==> config.mk <==
export PLATFORM = asap7
export DESIGN_NAME = acc_to_bf16_pipe_flat
export DESIGN_NICKNAME = d
export VERILOG_FILES = /design/src/rtl/acc_to_bf16_pipe_if.sv /design/src/rtl/acc_to_bf16_pipe.sv /design/src/flat_wrapper.sv
export SDC_FILE = /design/constraint.sdc
export NUM_CORES = 1
export LEC_CHECK = 0
export BUFFER_PORTS_ARGS = -buffer_cell BUFx2_ASAP7_75t_R
export CORE_MARGIN = 1
export CORE_UTILIZATION = 40
export CORNER = BC
export CTS_CLUSTER_DIAMETER = 40
export DETAILED_ROUTE_END_ITERATION = 6
export HOLD_SLACK_MARGIN = 5.0
export SETUP_SLACK_MARGIN = 30.0
export SLEW_MARGIN = 15
export SYNTH_ARGS = -nofsm -noshare
export SYNTH_HDL_FRONTEND = slang
export SYNTH_SLANG_ARGS = --single-unit
==> constraint.sdc <==
# times in ps, capacitances in fF
create_clock -name clk -period 367 [get_ports clk]
set_input_delay 36.7 -clock clk [delete_from_list [all_inputs] [get_ports clk]]
set_output_delay 36.7 -clock clk [all_outputs]
set_load 5 [all_outputs]
==> src/rtl/acc_to_bf16_pipe_if.sv <==
// Handshake bundle for acc_to_bf16_pipe: accumulator beats in, packed bf16 beats and flags out.
// The slave modport is the converter side; the master modport is the producer/consumer side.
`timescale 1ns/1ps
interface acc_to_bf16_pipe_if #(
    parameter int LANES = 4,
    parameter int ACC_W = 20
);
    logic                   in_valid;
    logic                   in_ready;
    logic [LANES*ACC_W-1:0] in_acc;
    logic                   out_valid;
    logic                   out_ready;
    logic [LANES*16-1:0]    out_bf16;
    logic [LANES-1:0]       out_ovf;
    logic [LANES-1:0]       out_unf;

    modport master (
        output in_valid, in_acc, out_ready,
        input  in_ready, out_valid, out_bf16, out_ovf, out_unf
    );

    modport slave (
        input  in_valid, in_acc, out_ready,
        output in_ready, out_valid, out_bf16, out_ovf, out_unf
    );
endinterface

==> src/rtl/acc_to_bf16_pipe.sv <==
// Two-stage, multi-lane signed accumulator to bfloat16 converter with valid/ready flow control.
// Define ACC_BF16_RNE_EN for round-to-nearest-even; otherwise the mantissa is truncated.
`timescale 1ns/1ps
module acc_to_bf16_pipe #(
    parameter int LANES      = 4,
    parameter int ACC_W      = 20,
    parameter int EXP_OFFSET = 24
) (
    input logic               clk,
    input logic               rst,
    acc_to_bf16_pipe_if.slave bus
);
    localparam int LW = $clog2(ACC_W);
    // Normalised magnitude carries 9 extra zero LSBs so mantissa, guard and sticky
    // always have bits to select, even for narrow accumulators.
    localparam int NW = ACC_W + 9;
    localparam logic signed [9:0] EXP_BIAS = 10'(127 - EXP_OFFSET);

    logic                            s1_valid_q, s1_valid_d;
    logic [LANES-1:0]                s1_sign_q, s1_sign_d;
    logic [LANES-1:0][ACC_W-1:0]     s1_mag_q, s1_mag_d;
    logic [LANES-1:0][LW-1:0]        s1_lead_q, s1_lead_d;

    logic                            s2_valid_q, s2_valid_d;
    logic [LANES*16-1:0]             out_bf16_q, out_bf16_d;
    logic [LANES-1:0]                out_ovf_q, out_ovf_d;
    logic [LANES-1:0]                out_unf_q, out_unf_d;

    logic                            s2_adv;
    logic                            in_ready;

    logic [LANES-1:0]                lane_sign;
    logic [LANES-1:0][ACC_W-1:0]     lane_mag;
    logic [LANES-1:0][LW-1:0]        lane_lead;

    logic [LANES-1:0][15:0]          lane_bf16;
    logic [LANES-1:0]                lane_ovf;
    logic [LANES-1:0]                lane_unf;
    logic [LANES-1:0]                norm_unused;

    // S2 can take a new beat when it is empty or its beat leaves this cycle.
    always_comb begin
        s2_adv   = !s2_valid_q || bus.out_ready;
        in_ready = !rst && (!s1_valid_q || s2_adv);
    end

    always_comb begin
        lane_sign = '0;
        lane_mag  = '0;
        lane_lead = '0;
        for (int unsigned i = 0; i < LANES; i++) begin
            lane_sign[i] = bus.in_acc[i*ACC_W + ACC_W - 1];
            lane_mag[i]  = lane_sign[i] ? (~bus.in_acc[i*ACC_W +: ACC_W] + 1'b1)
                                        : bus.in_acc[i*ACC_W +: ACC_W];
            for (int unsigned b = 0; b < ACC_W; b++) begin
                if (lane_mag[i][b]) begin
                    lane_lead[i] = LW'(b);
                end
            end
        end
    end

    always_comb begin
        s1_valid_d = s1_valid_q;
        s1_sign_d  = s1_sign_q;
        s1_mag_d   = s1_mag_q;
        s1_lead_d  = s1_lead_q;
        if (in_ready) begin
            s1_valid_d = bus.in_valid;
            if (bus.in_valid) begin
                s1_sign_d = lane_sign;
                s1_mag_d  = lane_mag;
                s1_lead_d = lane_lead;
            end
        end
    end

    always_comb begin
        logic [LW-1:0]       shamt;
        logic [NW-1:0]       norm;
        logic [6:0]          man;
        logic [7:0]          man_r;
        logic                rnd;
        logic signed [9:0]   exp_v;
`ifdef ACC_BF16_RNE_EN
        logic                guard;
        logic                sticky;
`endif
        lane_bf16   = '0;
        lane_ovf    = '0;
        lane_unf    = '0;
        norm_unused = '0;
        shamt       = '0;
        norm        = '0;
        man         = '0;
        man_r       = '0;
        rnd         = 1'b0;
        exp_v       = '0;
        for (int unsigned i = 0; i < LANES; i++) begin
            shamt = LW'(ACC_W - 1) - s1_lead_q[i];
            norm  = {s1_mag_q[i], 9'b0} << shamt;
            man   = norm[NW-2 -: 7];
`ifdef ACC_BF16_RNE_EN
            guard          = norm[NW-9];
            sticky         = |norm[NW-10:0];
            rnd            = guard & (sticky | man[0]);
            norm_unused[i] = norm[NW-1];
`else
            rnd            = 1'b0;
            norm_unused[i] = ^{norm[NW-1], norm[NW-9:0]};
`endif
            // A carry out of the mantissa leaves man_r[6:0] at zero and bumps the exponent.
            man_r = {1'b0, man} + {7'b0, rnd};
            exp_v = $signed({{(10-LW){1'b0}}, s1_lead_q[i]}) + EXP_BIAS
                  + $signed({9'b0, man_r[7]});
            if (s1_mag_q[i] == '0) begin
                lane_bf16[i] = 16'h0000;
            end else if (exp_v >= 10'sd255) begin
                lane_bf16[i] = {s1_sign_q[i], 8'hFF, 7'h00};
                lane_ovf[i]  = 1'b1;
            end else if (exp_v <= 10'sd0) begin
                lane_bf16[i] = {s1_sign_q[i], 15'h0000};
                lane_unf[i]  = 1'b1;
            end else begin
                lane_bf16[i] = {s1_sign_q[i], exp_v[7:0], man_r[6:0]};
            end
        end
    end

    always_comb begin
        s2_valid_d = s2_valid_q;
        out_bf16_d = out_bf16_q;
        out_ovf_d  = out_ovf_q;
        out_unf_d  = out_unf_q;
        if (s2_adv) begin
            s2_valid_d = s1_valid_q;
            if (s1_valid_q) begin
                out_bf16_d = lane_bf16;
                out_ovf_d  = lane_ovf;
                out_unf_d  = lane_unf;
            end
        end
    end

    always_ff @(posedge clk) begin
        if (rst) begin
            s1_valid_q <= 1'b0;
            s1_sign_q  <= '0;
            s1_mag_q   <= '0;
            s1_lead_q  <= '0;
            s2_valid_q <= 1'b0;
            out_bf16_q <= '0;
            out_ovf_q  <= '0;
            out_unf_q  <= '0;
        end else begin
            s1_valid_q <= s1_valid_d;
            s1_sign_q  <= s1_sign_d;
            s1_mag_q   <= s1_mag_d;
            s1_lead_q  <= s1_lead_d;
            s2_valid_q <= s2_valid_d;
            out_bf16_q <= out_bf16_d;
            out_ovf_q  <= out_ovf_d;
            out_unf_q  <= out_unf_d;
        end
    end

    assign bus.in_ready  = in_ready;
    assign bus.out_valid = s2_valid_q;
    assign bus.out_bf16  = out_bf16_q;
    assign bus.out_ovf   = out_ovf_q;
    assign bus.out_unf   = out_unf_q;
endmodule
==> src/flat_wrapper.sv <==
// flat-port wrapper written by rule: the top's interface ports become plain ports
module acc_to_bf16_pipe_flat 
#(
    parameter int LANES      = 4,
    parameter int ACC_W      = 20,
    parameter int EXP_OFFSET = 24
)
  (clk, rst, bus_in_valid, bus_in_acc, bus_out_ready, bus_in_ready, bus_out_valid, bus_out_bf16, bus_out_ovf, bus_out_unf);
  acc_to_bf16_pipe_if #(.LANES(LANES), .ACC_W(ACC_W)) bus_i ();
  input logic clk;
  input logic rst;
  input wire logic [$bits(bus_i.in_valid)-1:0] bus_in_valid;
  input wire logic [$bits(bus_i.in_acc)-1:0] bus_in_acc;
  input wire logic [$bits(bus_i.out_ready)-1:0] bus_out_ready;
  output wire logic [$bits(bus_i.in_ready)-1:0] bus_in_ready;
  output wire logic [$bits(bus_i.out_valid)-1:0] bus_out_valid;
  output wire logic [$bits(bus_i.out_bf16)-1:0] bus_out_bf16;
  output wire logic [$bits(bus_i.out_ovf)-1:0] bus_out_ovf;
  output wire logic [$bits(bus_i.out_unf)-1:0] bus_out_unf;
  assign bus_i.in_valid = bus_in_valid;
  assign bus_i.in_acc = bus_in_acc;
  assign bus_i.out_ready = bus_out_ready;
  assign bus_in_ready = bus_i.in_ready;
  assign bus_out_valid = bus_i.out_valid;
  assign bus_out_bf16 = bus_i.out_bf16;
  assign bus_out_ovf = bus_i.out_ovf;
  assign bus_out_unf = bus_i.out_unf;
  acc_to_bf16_pipe #(.LANES(LANES), .ACC_W(ACC_W), .EXP_OFFSET(EXP_OFFSET)) u_core (.clk(clk), .rst(rst), .bus(bus_i));
endmodule
==> run_results.csv, run 1 <==
group,metric,value,unit
layout,finalNetCount,2006,
synth,synth_compound_area_frac,0.315,
synth,synth_xor_area_frac,0.0713,
grt,track_usage,0.0875,
setup_path,required,417,ps
timing,report.final.setup_viol,0,
floorplan,dieHeight,24.5,um
place,placedCellCount,1989,
layout,syn_to_final_growth,10.3,%
route,wirelength,4440,um
route,drtPass1Iterations,4,
place,hpwlAfterDp,3330,um
setup_path,arrival,349,ps
floorplan,initial_core_util,0.403,
timing,rsz0062_at_grt,"no",
cts,clock_latency,70,ps
setup_path,r2r_slack,94,ps
timing,setup_tns,0,ps
synth,yosys.area_share.adder,0,
timing,period_share,0.814,
setup_path,start_kind,"input port",
floorplan,rows,83,
floorplan,dieWidth,24.5,um
route,vias_per_cell,7.46,
synth,yosysUniqueCellTypes,36,
synth,yosys_warnings,1,
floorplan,core,505,um^2
layout,antenna_cells,0,
layout,mostFrequentLayoutCells,"BUFx2 (230), INVx1 (179), DFFHQNx1 (166)",
synth,netlist_area,203,um^2
layout,drive_above_1_share,0.409,
cts,clock-sinks,166,
setup_path,worstSetupPathType,"input port to register",
setup_path,path_max_fanout,8,
synth,synth_area_per_cell,0.113,um^2
timing,timing.fmax,3350,MHz
cts,clk_path_buf_depth,2,
timing,finalClockSkew,15.9,ps
layout,nFillCells,2605,
layout,final_common_cell,"BUFx2",
route,drt_drc_violations_left,0,
power_and_ir_drop,ir_drop,4.77,mV
cts,cts-resized-gates,0,
layout,instances_no_fill,2101,
place,post-place-ws,34.1,ps
place,io_buffers,149,
floorplan,io_pins,158,
synth,synth_comb_area_leader,"compound AO/OA/AOI/OAI gates",
cts,htree_levels,4,
grt,grt_pass1_vias,14100,
cts,cts_tree,"built",
cts,cts_buffers,17,
run_status,outcome,"finished clean",
route,postRouteAntennaNets,0,
synth,ys_seq_area_frac,0.238,
synth,ys_ff_latch,166,
grt,grt_pass1_wl,7070,um
timing,slew_violations,0,
timing,relSlewSlack,0.417,
cts,post_cts.repair.setup_buffers,0,
route,via_count,15700,
timing,finalCriticalPeriod,299,ps
power_and_ir_drop,p_leak,0.148,uW
setup_path,r2r_cells,11,
place,place_congestion,0.556,
timing,worst_pin_slew,187,ps
power_and_ir_drop,power-per-cell-area,11500,nW/um^2
timing,hold_violations,0,
grt,overflow,0,
cts,root_buffer,"BUFx8",
setup_path,worst_setup_path_end_kind,"register",
cts,cts_hold_buf,70,
floorplan,dieArea,603,um^2
route,wire_per_inst,2.11,um
min_path,hp-class,"input port to register",
min_path,worstHoldPathCells,4,
synth,synthCells,1797,
route,drt_iter0_markers,288,
synth,yosys.area_share.simple,0.276,
cts,clk_pin_slew,13,ps
grt,grt_max_degree,112,
timing,finalWorstSetupSlack,68.3,ps
job,drv_cap,0,
## critical path, stage by stage
cell and delay, ps:
BUFx2 11, BUFx2 13, BUFx2 20, OR5x1 42, OR4x1 37, OR3x1 38, OR3x2 35, OA21x2 21
XNOR2x1 22, OA211x2 32, OA211x2 22, OA21x2 17
## registers in the layout (all words and copies together), names as in the netlist
name / cells
u_core.s1_mag_q: 80
u_core.bus.out_bf16: 60
u_core.s1_lead_q: 20
u_core.s1_sign_q: 4
u_core.bus.out_valid: 1
u_core.s1_valid_q: 1
## per-layer routing
metal | GRT usage | wire length [um] | part of all wire
M3 | 0.168 | 2090 | 0.47
M5 | 0.0220 | 119 | 0.027
M6 | 0 | 0 | 0
M4 | 0.0186 | 245 | 0.055
M2 | 0.218 | 1980 | 0.45
M7 | 0 | 0 | 0
## cells in the mapped netlist
library cell / number / area (um^2)
AND2x2: 119 / 10.4
OAI22x1: 24 / 3.50
OAI21x1: 92 / 10.7
BUFx6f: 2 / 0.292
XNOR2x2: 72 / 11.5
TIELOx1: 1 / 0.0437
AOI21x1: 26 / 3.03
BUFx3: 9 / 0.787
OA21x2: 121 / 12.3
OR4x1: 22 / 2.25
OA33x2: 1 / 0.146
OR2x6: 1 / 0.175
INVx1: 179 / 7.83
BUFx4f: 2 / 0.233
AND5x1: 16 / 1.87
AOI211x1: 20 / 3.50
OA22x2: 4 / 0.583
AO22x1: 9 / 1.18
XNOR2x1: 4 / 0.700
OR5x1: 8 / 0.933
XOR2x2: 14 / 2.25
AO221x1: 5 / 0.729
BUFx2: 151 / 11.0
AND3x1: 36 / 3.15
DFFHQNx1: 166 / 48.4
OA211x2: 126 / 14.7
AO32x1: 7 / 0.816
OA31x2: 2 / 0.437
NOR2x1: 76 / 6.65
OR3x2: 3 / 0.306
AND4x1: 28 / 2.86
OR2x2: 31 / 2.71
OR3x1: 132 / 11.5
NAND2x1: 139 / 12.2
AO21x1: 142 / 12.4
NOR3x1: 7 / 1.12
## cells by family after synthesis
logic type,after synthesis
simple gates,618
compound gates,579
flops,166
buf+inv,343
other cells,1
xor+xnor,90
## path summary, 6_finish.rpt
kind | endpoint | startpoint
setup / recovery | u_core.s1_lead_q[16]$_SDFFE_PP0P_ | bus_in_acc[60]
hold / removal | u_core.s1_mag_q[44]$_SDFFE_PP0P_ | bus_in_acc[44]
setup reg to reg | u_core.bus.out_bf16[21]$_SDFFE_PP0P_ | u_core.s1_lead_q[6]$_SDFFE_PP0P_
hold reg to reg | u_core.bus.out_bf16[47]$_SDFFE_PP0P_ | u_core.bus.out_bf16[47]$_SDFFE_PP0P_
## per-stage QoR
stage               hold slack, ps  power, uW  area [um^2]  utilization
floorplan                     34.0       1560          204            -
global placement              34.9       1660          210        0.417
detailed placement            34.9       1660          210        0.417
CTS                           5.21       2580          224        0.443
global route                  5.07       2650          224        0.444
finish                        5.11       2570          224        0.444
## where the power goes
part | leakage [uW] | switching, uW | internal [uW]
sequential | 0.0269 | 61.3 | 758
combinational | 0.114 | 419 | 422
clock | 0.00789 | 313 | 600
## cell type report
type | count | area (um^2) | area share
well taps | 166 | 4.84 | 0.0216
clock buffers | 27 | 7.54 | 0.0336
multi-input cells | 1287 | 135 | 0.601
clock inverters | 5 | 0.496 | 0.00221
flip-flops and latches | 166 | 48.4 | 0.216
repair buffers | 263 | 19.9 | 0.0888
inverters | 179 | 7.83 | 0.0349
tie cells | 8 | 0.350 | 0.00156
Note: power is estimated with default switching activity, not from simulation.
==> run 2, diff against run 1 <==
clock period = 290 ps   (was 367 ps; I/O delays follow)
==> run_results.csv, run 2 (synthesis gave the netlist of run 1 again) <==
group,metric,value,unit
layout,instances_no_fill,2162,
route,via_count,15800,
power_and_ir_drop,switching_share,0.303,
layout,mostFrequentLayoutCells,"BUFx2 (236), INVx1 (178), DFFHQNx1 (166)",
cts,cts_buffers,17,
layout,fin_util,0.456,
setup_path,path_delay_family,"simple AND/OR/NAND/NOR gates",
floorplan,dieArea,603,um^2
timing,slew_violations,0,
setup_path,crit-reg2reg-launch,"u_core.s1_lead_q[5]$_SDFFE_PP0P_",
timing,period_share,0.884,
timing,rsz0062_at_grt,"no",
power_and_ir_drop,comb_power_share,0.334,
layout,nFillCells,2658,
floorplan,dieHeight,24.5,um
route,drtPass1Iterations,5,
setup_path,crit_buf_inv,2,
run_status,outcome,"finished clean",
place,placedCellCount,2048,
layout,final_common_cell,"BUFx2",
power_and_ir_drop,ir_drop,4.84,mV
cts,root_buffer,"BUFx8",
grt,grt_max_degree,85,
min_path,worstHoldPathCells,4,
timing,relSlewSlack,0.673,
layout,regMostFlops,"u_core.s1_mag_q",
route,m3_length,2100,um
route,wl_m4,231,um
setup_path,worstSetupPathType,"input port to register",
layout,syn_to_final_growth,13.2,%
place,place_congestion,0.547,
timing,finalClockSkew,5.96,ps
setup_path,crit_chain,"BUFx2 -> BUFx2 -> OR5x1 -> OR2x6 -> OR5x1 -> OR3x2 -> AND2x2 -> XNOR2x2 -> OA211x2 -> OA211x2 -> OR3x1 -> OA21x2",
route,wirelength,4410,um
cts,clk_pin_slew,11,ps
timing,report.final.setup_viol,0,
setup_path,path_max_fanout,7,
route,wire_per_inst,2.04,um
power_and_ir_drop,p_int,2290,uW
job,drv_cap,0,
route,vias_per_cell,7.31,
route,drt_iter0_markers,393,
route,drt_drc_violations_left,0,
cts,cts_tree,"built",
cts,clk_path_buf_depth,2,
power_and_ir_drop,p_leak,0.154,uW
setup_path,crit_slowest_cell,"OR5x1",
power_and_ir_drop,p_clk_frac,0.349,
min_path,hp-class,"input port to register",
layout,finalNetCount,2069,
power_and_ir_drop,power-per-cell-area,14200,nW/um^2
min_path,min_from,"bus_in_acc[48]",
cts,clock_latency,62,ps
power_and_ir_drop,p_seq_frac,0.317,
power_and_ir_drop,power_switching,992,uW
timing,finalCriticalPeriod,256,ps
grt,grt_pass1_wl,7100,um
layout,largest_reg_flops,80,
setup_path,r2r_slack,34,ps
floorplan,io_pins,158,
setup_path,arrival,310,ps
setup_path,start_kind,"input port",
timing,setup_tns,0,ps
timing,worst_pin_slew,105,ps
setup_path,required,343,ps
setup_path,r2r_cells,9,
grt,track_usage,0.0876,
route,postRouteAntennaNets,0,
route,m2_length,1960,um
floorplan,core,505,um^2
setup_path,worst_setup_path_end_kind,"register",
place,io_buffers,149,
layout,antenna_cells,0,
floorplan,initial_core_util,0.403,
floorplan,dieWidth,24.5,um
grt,overflow,0,
min_path,whs_endpoint,"u_core.s1_mag_q[48]$_SDFFE_PP0P_",
place,hpwlAfterDp,3400,um
grt,grt_pass1_vias,14400,
cts,htree_levels,4,
setup_path,timing.rr.end,"u_core.bus.out_bf16[21]$_SDFFE_PP0P_",
floorplan,rows,83,
timing,hold_violations,0,
setup_path,cpPeakStageDelay,43,ps
timing,timing.fmax,3900,MHz
cts,clock-sinks,166,
layout,drive_above_1_share,0.428,
-- run 2: power by group through the flow --
| stage | registers [uW] | logic, uW | clock network [uW] |
|---|---|---|---|
| 2_1_floorplan | 1040 | 945 | 0 |
| 3_3_place_gp | 1060 | 1070 | 0 |
| 3_5_place_dp | 1060 | 1070 | 0 |
| 4_1_cts | 1040 | 1100 | 1160 |
| 5_1_grt | 1040 | 1150 | 1190 |
| 6_report | 1040 | 1090 | 1140 |
-- run 2: repair_timing --
item                                    4_1_cts  5_1_grt
gates resized for setup                       0        1
hold buffers                                 84        0
setup buffers                                 0        0
hold endpoints to repair                     71        0
endpoints found under the setup margin        0        2
-- run 2: worst max path at each step --
stage	slack, ps	end	startpoint	depth (start not counted)
floorplan	-12	u_core.s1_lead_q[6]$_SDFFE_PP0P_	bus_in_acc[23]	12
finish	34	u_core.s1_lead_q[11]$_SDFFE_PP0P_	bus_in_acc[44]	12
global route	30	u_core.bus.out_bf16[20]$_SDFFE_PP0P_	u_core.s1_lead_q[6]$_SDFFE_PP0P_	9
detailed placement	-22	u_core.s1_lead_q[11]$_SDFFE_PP0P_	bus_in_acc[40]	11
CTS	36	u_core.bus.out_bf16[20]$_SDFFE_PP0P_	u_core.s1_lead_q[6]$_SDFFE_PP0P_	9
global placement	-21	u_core.s1_lead_q[11]$_SDFFE_PP0P_	bus_in_acc[40]	11
-- run 2: layer usage --
metal  global-route usage  up-vias
M7                      0        -
M4                 0.0181      101
M1                      -     6560
M3                  0.169      578
M2                  0.217     8568
M5                 0.0225        2
M6                      0        0
-- run 2: worst reg2reg max path, delay by kind of cell (launching register included) --
kind	cells	stage delay [ps]
buf+inv	2	60
compound gates	7	137
flops	1	53
-- run 2: through the flow --
step | cell area [um^2] | hold slack (ps) | worst slack, ps | power [uW]
detailed placement | 216 | 35.1 | -22.4 | 2130
global route | 230 | 6.56 | 30.3 | 3380
floorplan | 205 | 30.7 | -12.0 | 1990
CTS | 230 | 5.04 | 35.6 | 3300
global placement | 216 | 34.9 | -20.9 | 2130
finish | 230 | 8.97 | 33.8 | 3280
-- run 2: area by class of cell --
class | instances | area (um^2) | area share
multi-input cells | 1287 | 135 | 0.586
flip-flops and latches | 166 | 48.4 | 0.210
repair buffers | 326 | 25.8 | 0.112
inverters | 179 | 7.84 | 0.0341
clock buffers | 28 | 7.77 | 0.0338
well taps | 166 | 4.84 | 0.0210
tie cells | 8 | 0.350 | 0.00152
clock inverters | 2 | 0.190 | 0.000824
==> run 3, diff against run 2 <==
ABC_AREA = 1   (was not set)
==> run_results.csv, run 3 <==
group,metric,value,unit
cts,post_cts.repair.setup_buffers,0,
timing,timing.fmax,4140,MHz
layout,nFillCells,2380,
setup_path,arrival,213,ps
cts,clock-sinks,166,
setup_path,crit_chain,"NOR2x1 -> AND2x2 -> NOR2x1 -> BUFx6f -> BUFx2",
cts,clock_latency,62,ps
floorplan,dieWidth,23.4,um
place,hpwlAfterDp,3180,um
layout,drive_above_1_share,0.352,
route,via_count,13800,
grt,overflow,0,
timing,relSlewSlack,0.666,
synth,async_flop_share,0,
setup_path,required,261,ps
timing,setup_tns,0,ps
run_status,outcome,"finished clean",
setup_path,cp-startpoint,"u_core.bus.out_valid$_SDFFE_PP0P_",
place,place_congestion,0.554,
floorplan,dieArea,547,um^2
timing,worst_pin_slew,107,ps
synth,synth_flop_cell,"DFFHQNx1",
timing,finalClockSkew,6.02,ps
place,io_buffers,149,
timing,slew_violations,0,
setup_path,crit_buf_inv,2,
synth,synth_top_area_share,0.265,
timing,finalCriticalPeriod,242,ps
power_and_ir_drop,finalPower,3080,uW
setup_path,crit-reg2reg-launch,"u_core.bus.out_valid$_SDFFE_PP0P_",
synth,synth_top_area_cell,"DFFHQNx1",
route,wirelength,4050,um
grt,grt_max_degree,51,
timing,period_share,0.834,
layout,seqCellArea,48.4,um^2
min_path,hp-class,"input port to register",
floorplan,dieHeight,23.4,um
job,drv_cap,0,
layout,antenna_cells,0,
layout,finalNetCount,1882,
route,drtPass1Iterations,4,
layout,syn_to_final_growth,12.9,%
route,postRouteAntennaNets,0,
synth,yosys-top-cells-area,"DFFHQNx1 (26%), AO21x1 (10%), AND2x2 (6.8%), NOR2x1 (6.4%), INVx1 (5.8%)",
route,drt_drc_violations_left,0,
place,place_area,194,um^2
floorplan,rows,78,
synth,yosysUniqueCellTypes,39,
layout,regMostFlops,"u_core.s1_mag_q",
setup_path,path_max_fanout,50,
layout,mostFrequentLayoutCells,"INVx1 (241), BUFx2 (220), AO21x1 (215)",
setup_path,cpPeakStageDelay,41,ps
route,vias_per_cell,7.01,
synth,yosysMostFrequentCell,"INVx1",
floorplan,initial_core_util,0.407,
cts,root_buffer,"BUFx8",
cts,cts_tree,"built",
setup_path,worst_setup_path_end_kind,"primary output",
synth,synth_area_per_cell,0.113,um^2
timing,whs,9.05,ps
route,wire_per_inst,2.06,um
setup_path,worstSetupPathType,"register to primary output",
layout,multi_input_area,116,um^2
floorplan,io_pins,158,
setup_path,crit_slowest_cell,"DFFHQNx1",
power_and_ir_drop,ir_drop,5.83,mV
layout,largest_reg_flops,80,
timing,rsz0062_at_grt,"no",
synth,ys_ff_latch,166,
cts,clk_pin_slew,10,ps
synth,synthCells,1626,
min_path,min_from,"bus_in_acc[61]",
layout,final_common_cell,"INVx1",
cts,htree_levels,4,
power_and_ir_drop,power-per-cell-area,14900,nW/um^2
timing,hold_violations,0,
synth,netlist_area,183,um^2
setup_path,path_delay_family,"buffers and inverters",
synth,yosys_warnings,1,
synth,ys_seq_area_frac,0.265,
cts,cts_buffers,17,
setup_path,start_kind,"register",
power_and_ir_drop,p_leak,0.131,uW
grt,grt_pass1_wl,6550,um
setup_path,crit_top_cell,"NOR2x1",
timing,report.final.setup_viol,0,
grt,grt_pass1_vias,13200,
synth,ys_top_cells_by_count,"INVx1 (243), AO21x1 (215), DFFHQNx1 (166), AND2x2 (142), NOR2x1 (134)",
floorplan,core,449,um^2
route,drt_iter0_markers,285,
layout,final_area,207,um^2
grt,track_usage,0.0905,
cts,clk_path_buf_depth,2,
-- run 3: cell count changes after synthesis, moves of 52 or more --
cell and delta:
OR3x1 -132, BUFx2 -52, XNOR2x2 -64, AO21x1 +73
INVx1 +64, NAND2x1 -53, OA211x2 -116, NOR2x1 +58
-- run 3: worst paths after layout --
path,end,slack [ps],cells past startpoint
max,bus_in_ready,48,5
min,u_core.s1_mag_q[61]$_SDFFE_PP0P_,9,4
max reg2reg,u_core.s1_mag_q[31]$_SDFFE_PP0P_,54,8
min reg2reg,u_core.s1_mag_q[58]$_SDFFE_PP0P_,36,1
-- run 3: worst min-delay path, delay by kind of cell --
family / cells / cell delay, ps
buf+inv: 2 / 23
compound gates: 2 / 26
-- run 3: power breakdown --
group          switching, uW  internal (uW)
Combinational            515            462
Sequential              61.9            957
Clock                    378            708
Total                    955           2130
-- run 3: final cells by class --
class | count | share of cell area
Clock inverter | 5 | 0.00176
Multi-Input combinational cell | 1102 | 0.560
Tie cell | 8 | 0.00169
Tap cell | 156 | 0.0220
Timing Repair Buffer | 247 | 0.0904
Clock buffer | 25 | 0.0344
Sequential cell | 166 | 0.234
Inverter | 256 | 0.0555
-- run 3: cell families after synthesis --
group	after synthesis	share of synthesized area
AO/OA/AOI/OAI	568	0.331
XOR/XNOR	67	0.0589
flip-flops	166	0.265
other	1	0.000239
AND/OR/NAND/NOR	467	0.242
buffers and inverters	357	0.103
-- run 3: timing repair --
item                       4_1_cts  5_1_grt
resized for setup                2        3
hold buffers                    68        0
setup endpoints to repair        1        2
hold endpoints to repair        60        0
-- run 3: routing by layer --
metal	wire (um)	GRT usage
M3	2040	0.191
M2	1660	0.200
M4	224	0.0222
M6	0	0
M5	120	0.0247
M7	0	0
-- run 3: metrics by stage --
step                      cells   util  setup slack [ps]
after CTS                  1965  0.460              30.6
after global routing       1965  0.460              33.0
after floorplan            1633      -              50.4
final                      1965  0.460              48.2
after detailed placement   1867  0.432              24.0
after global placement     1867  0.432              26.5
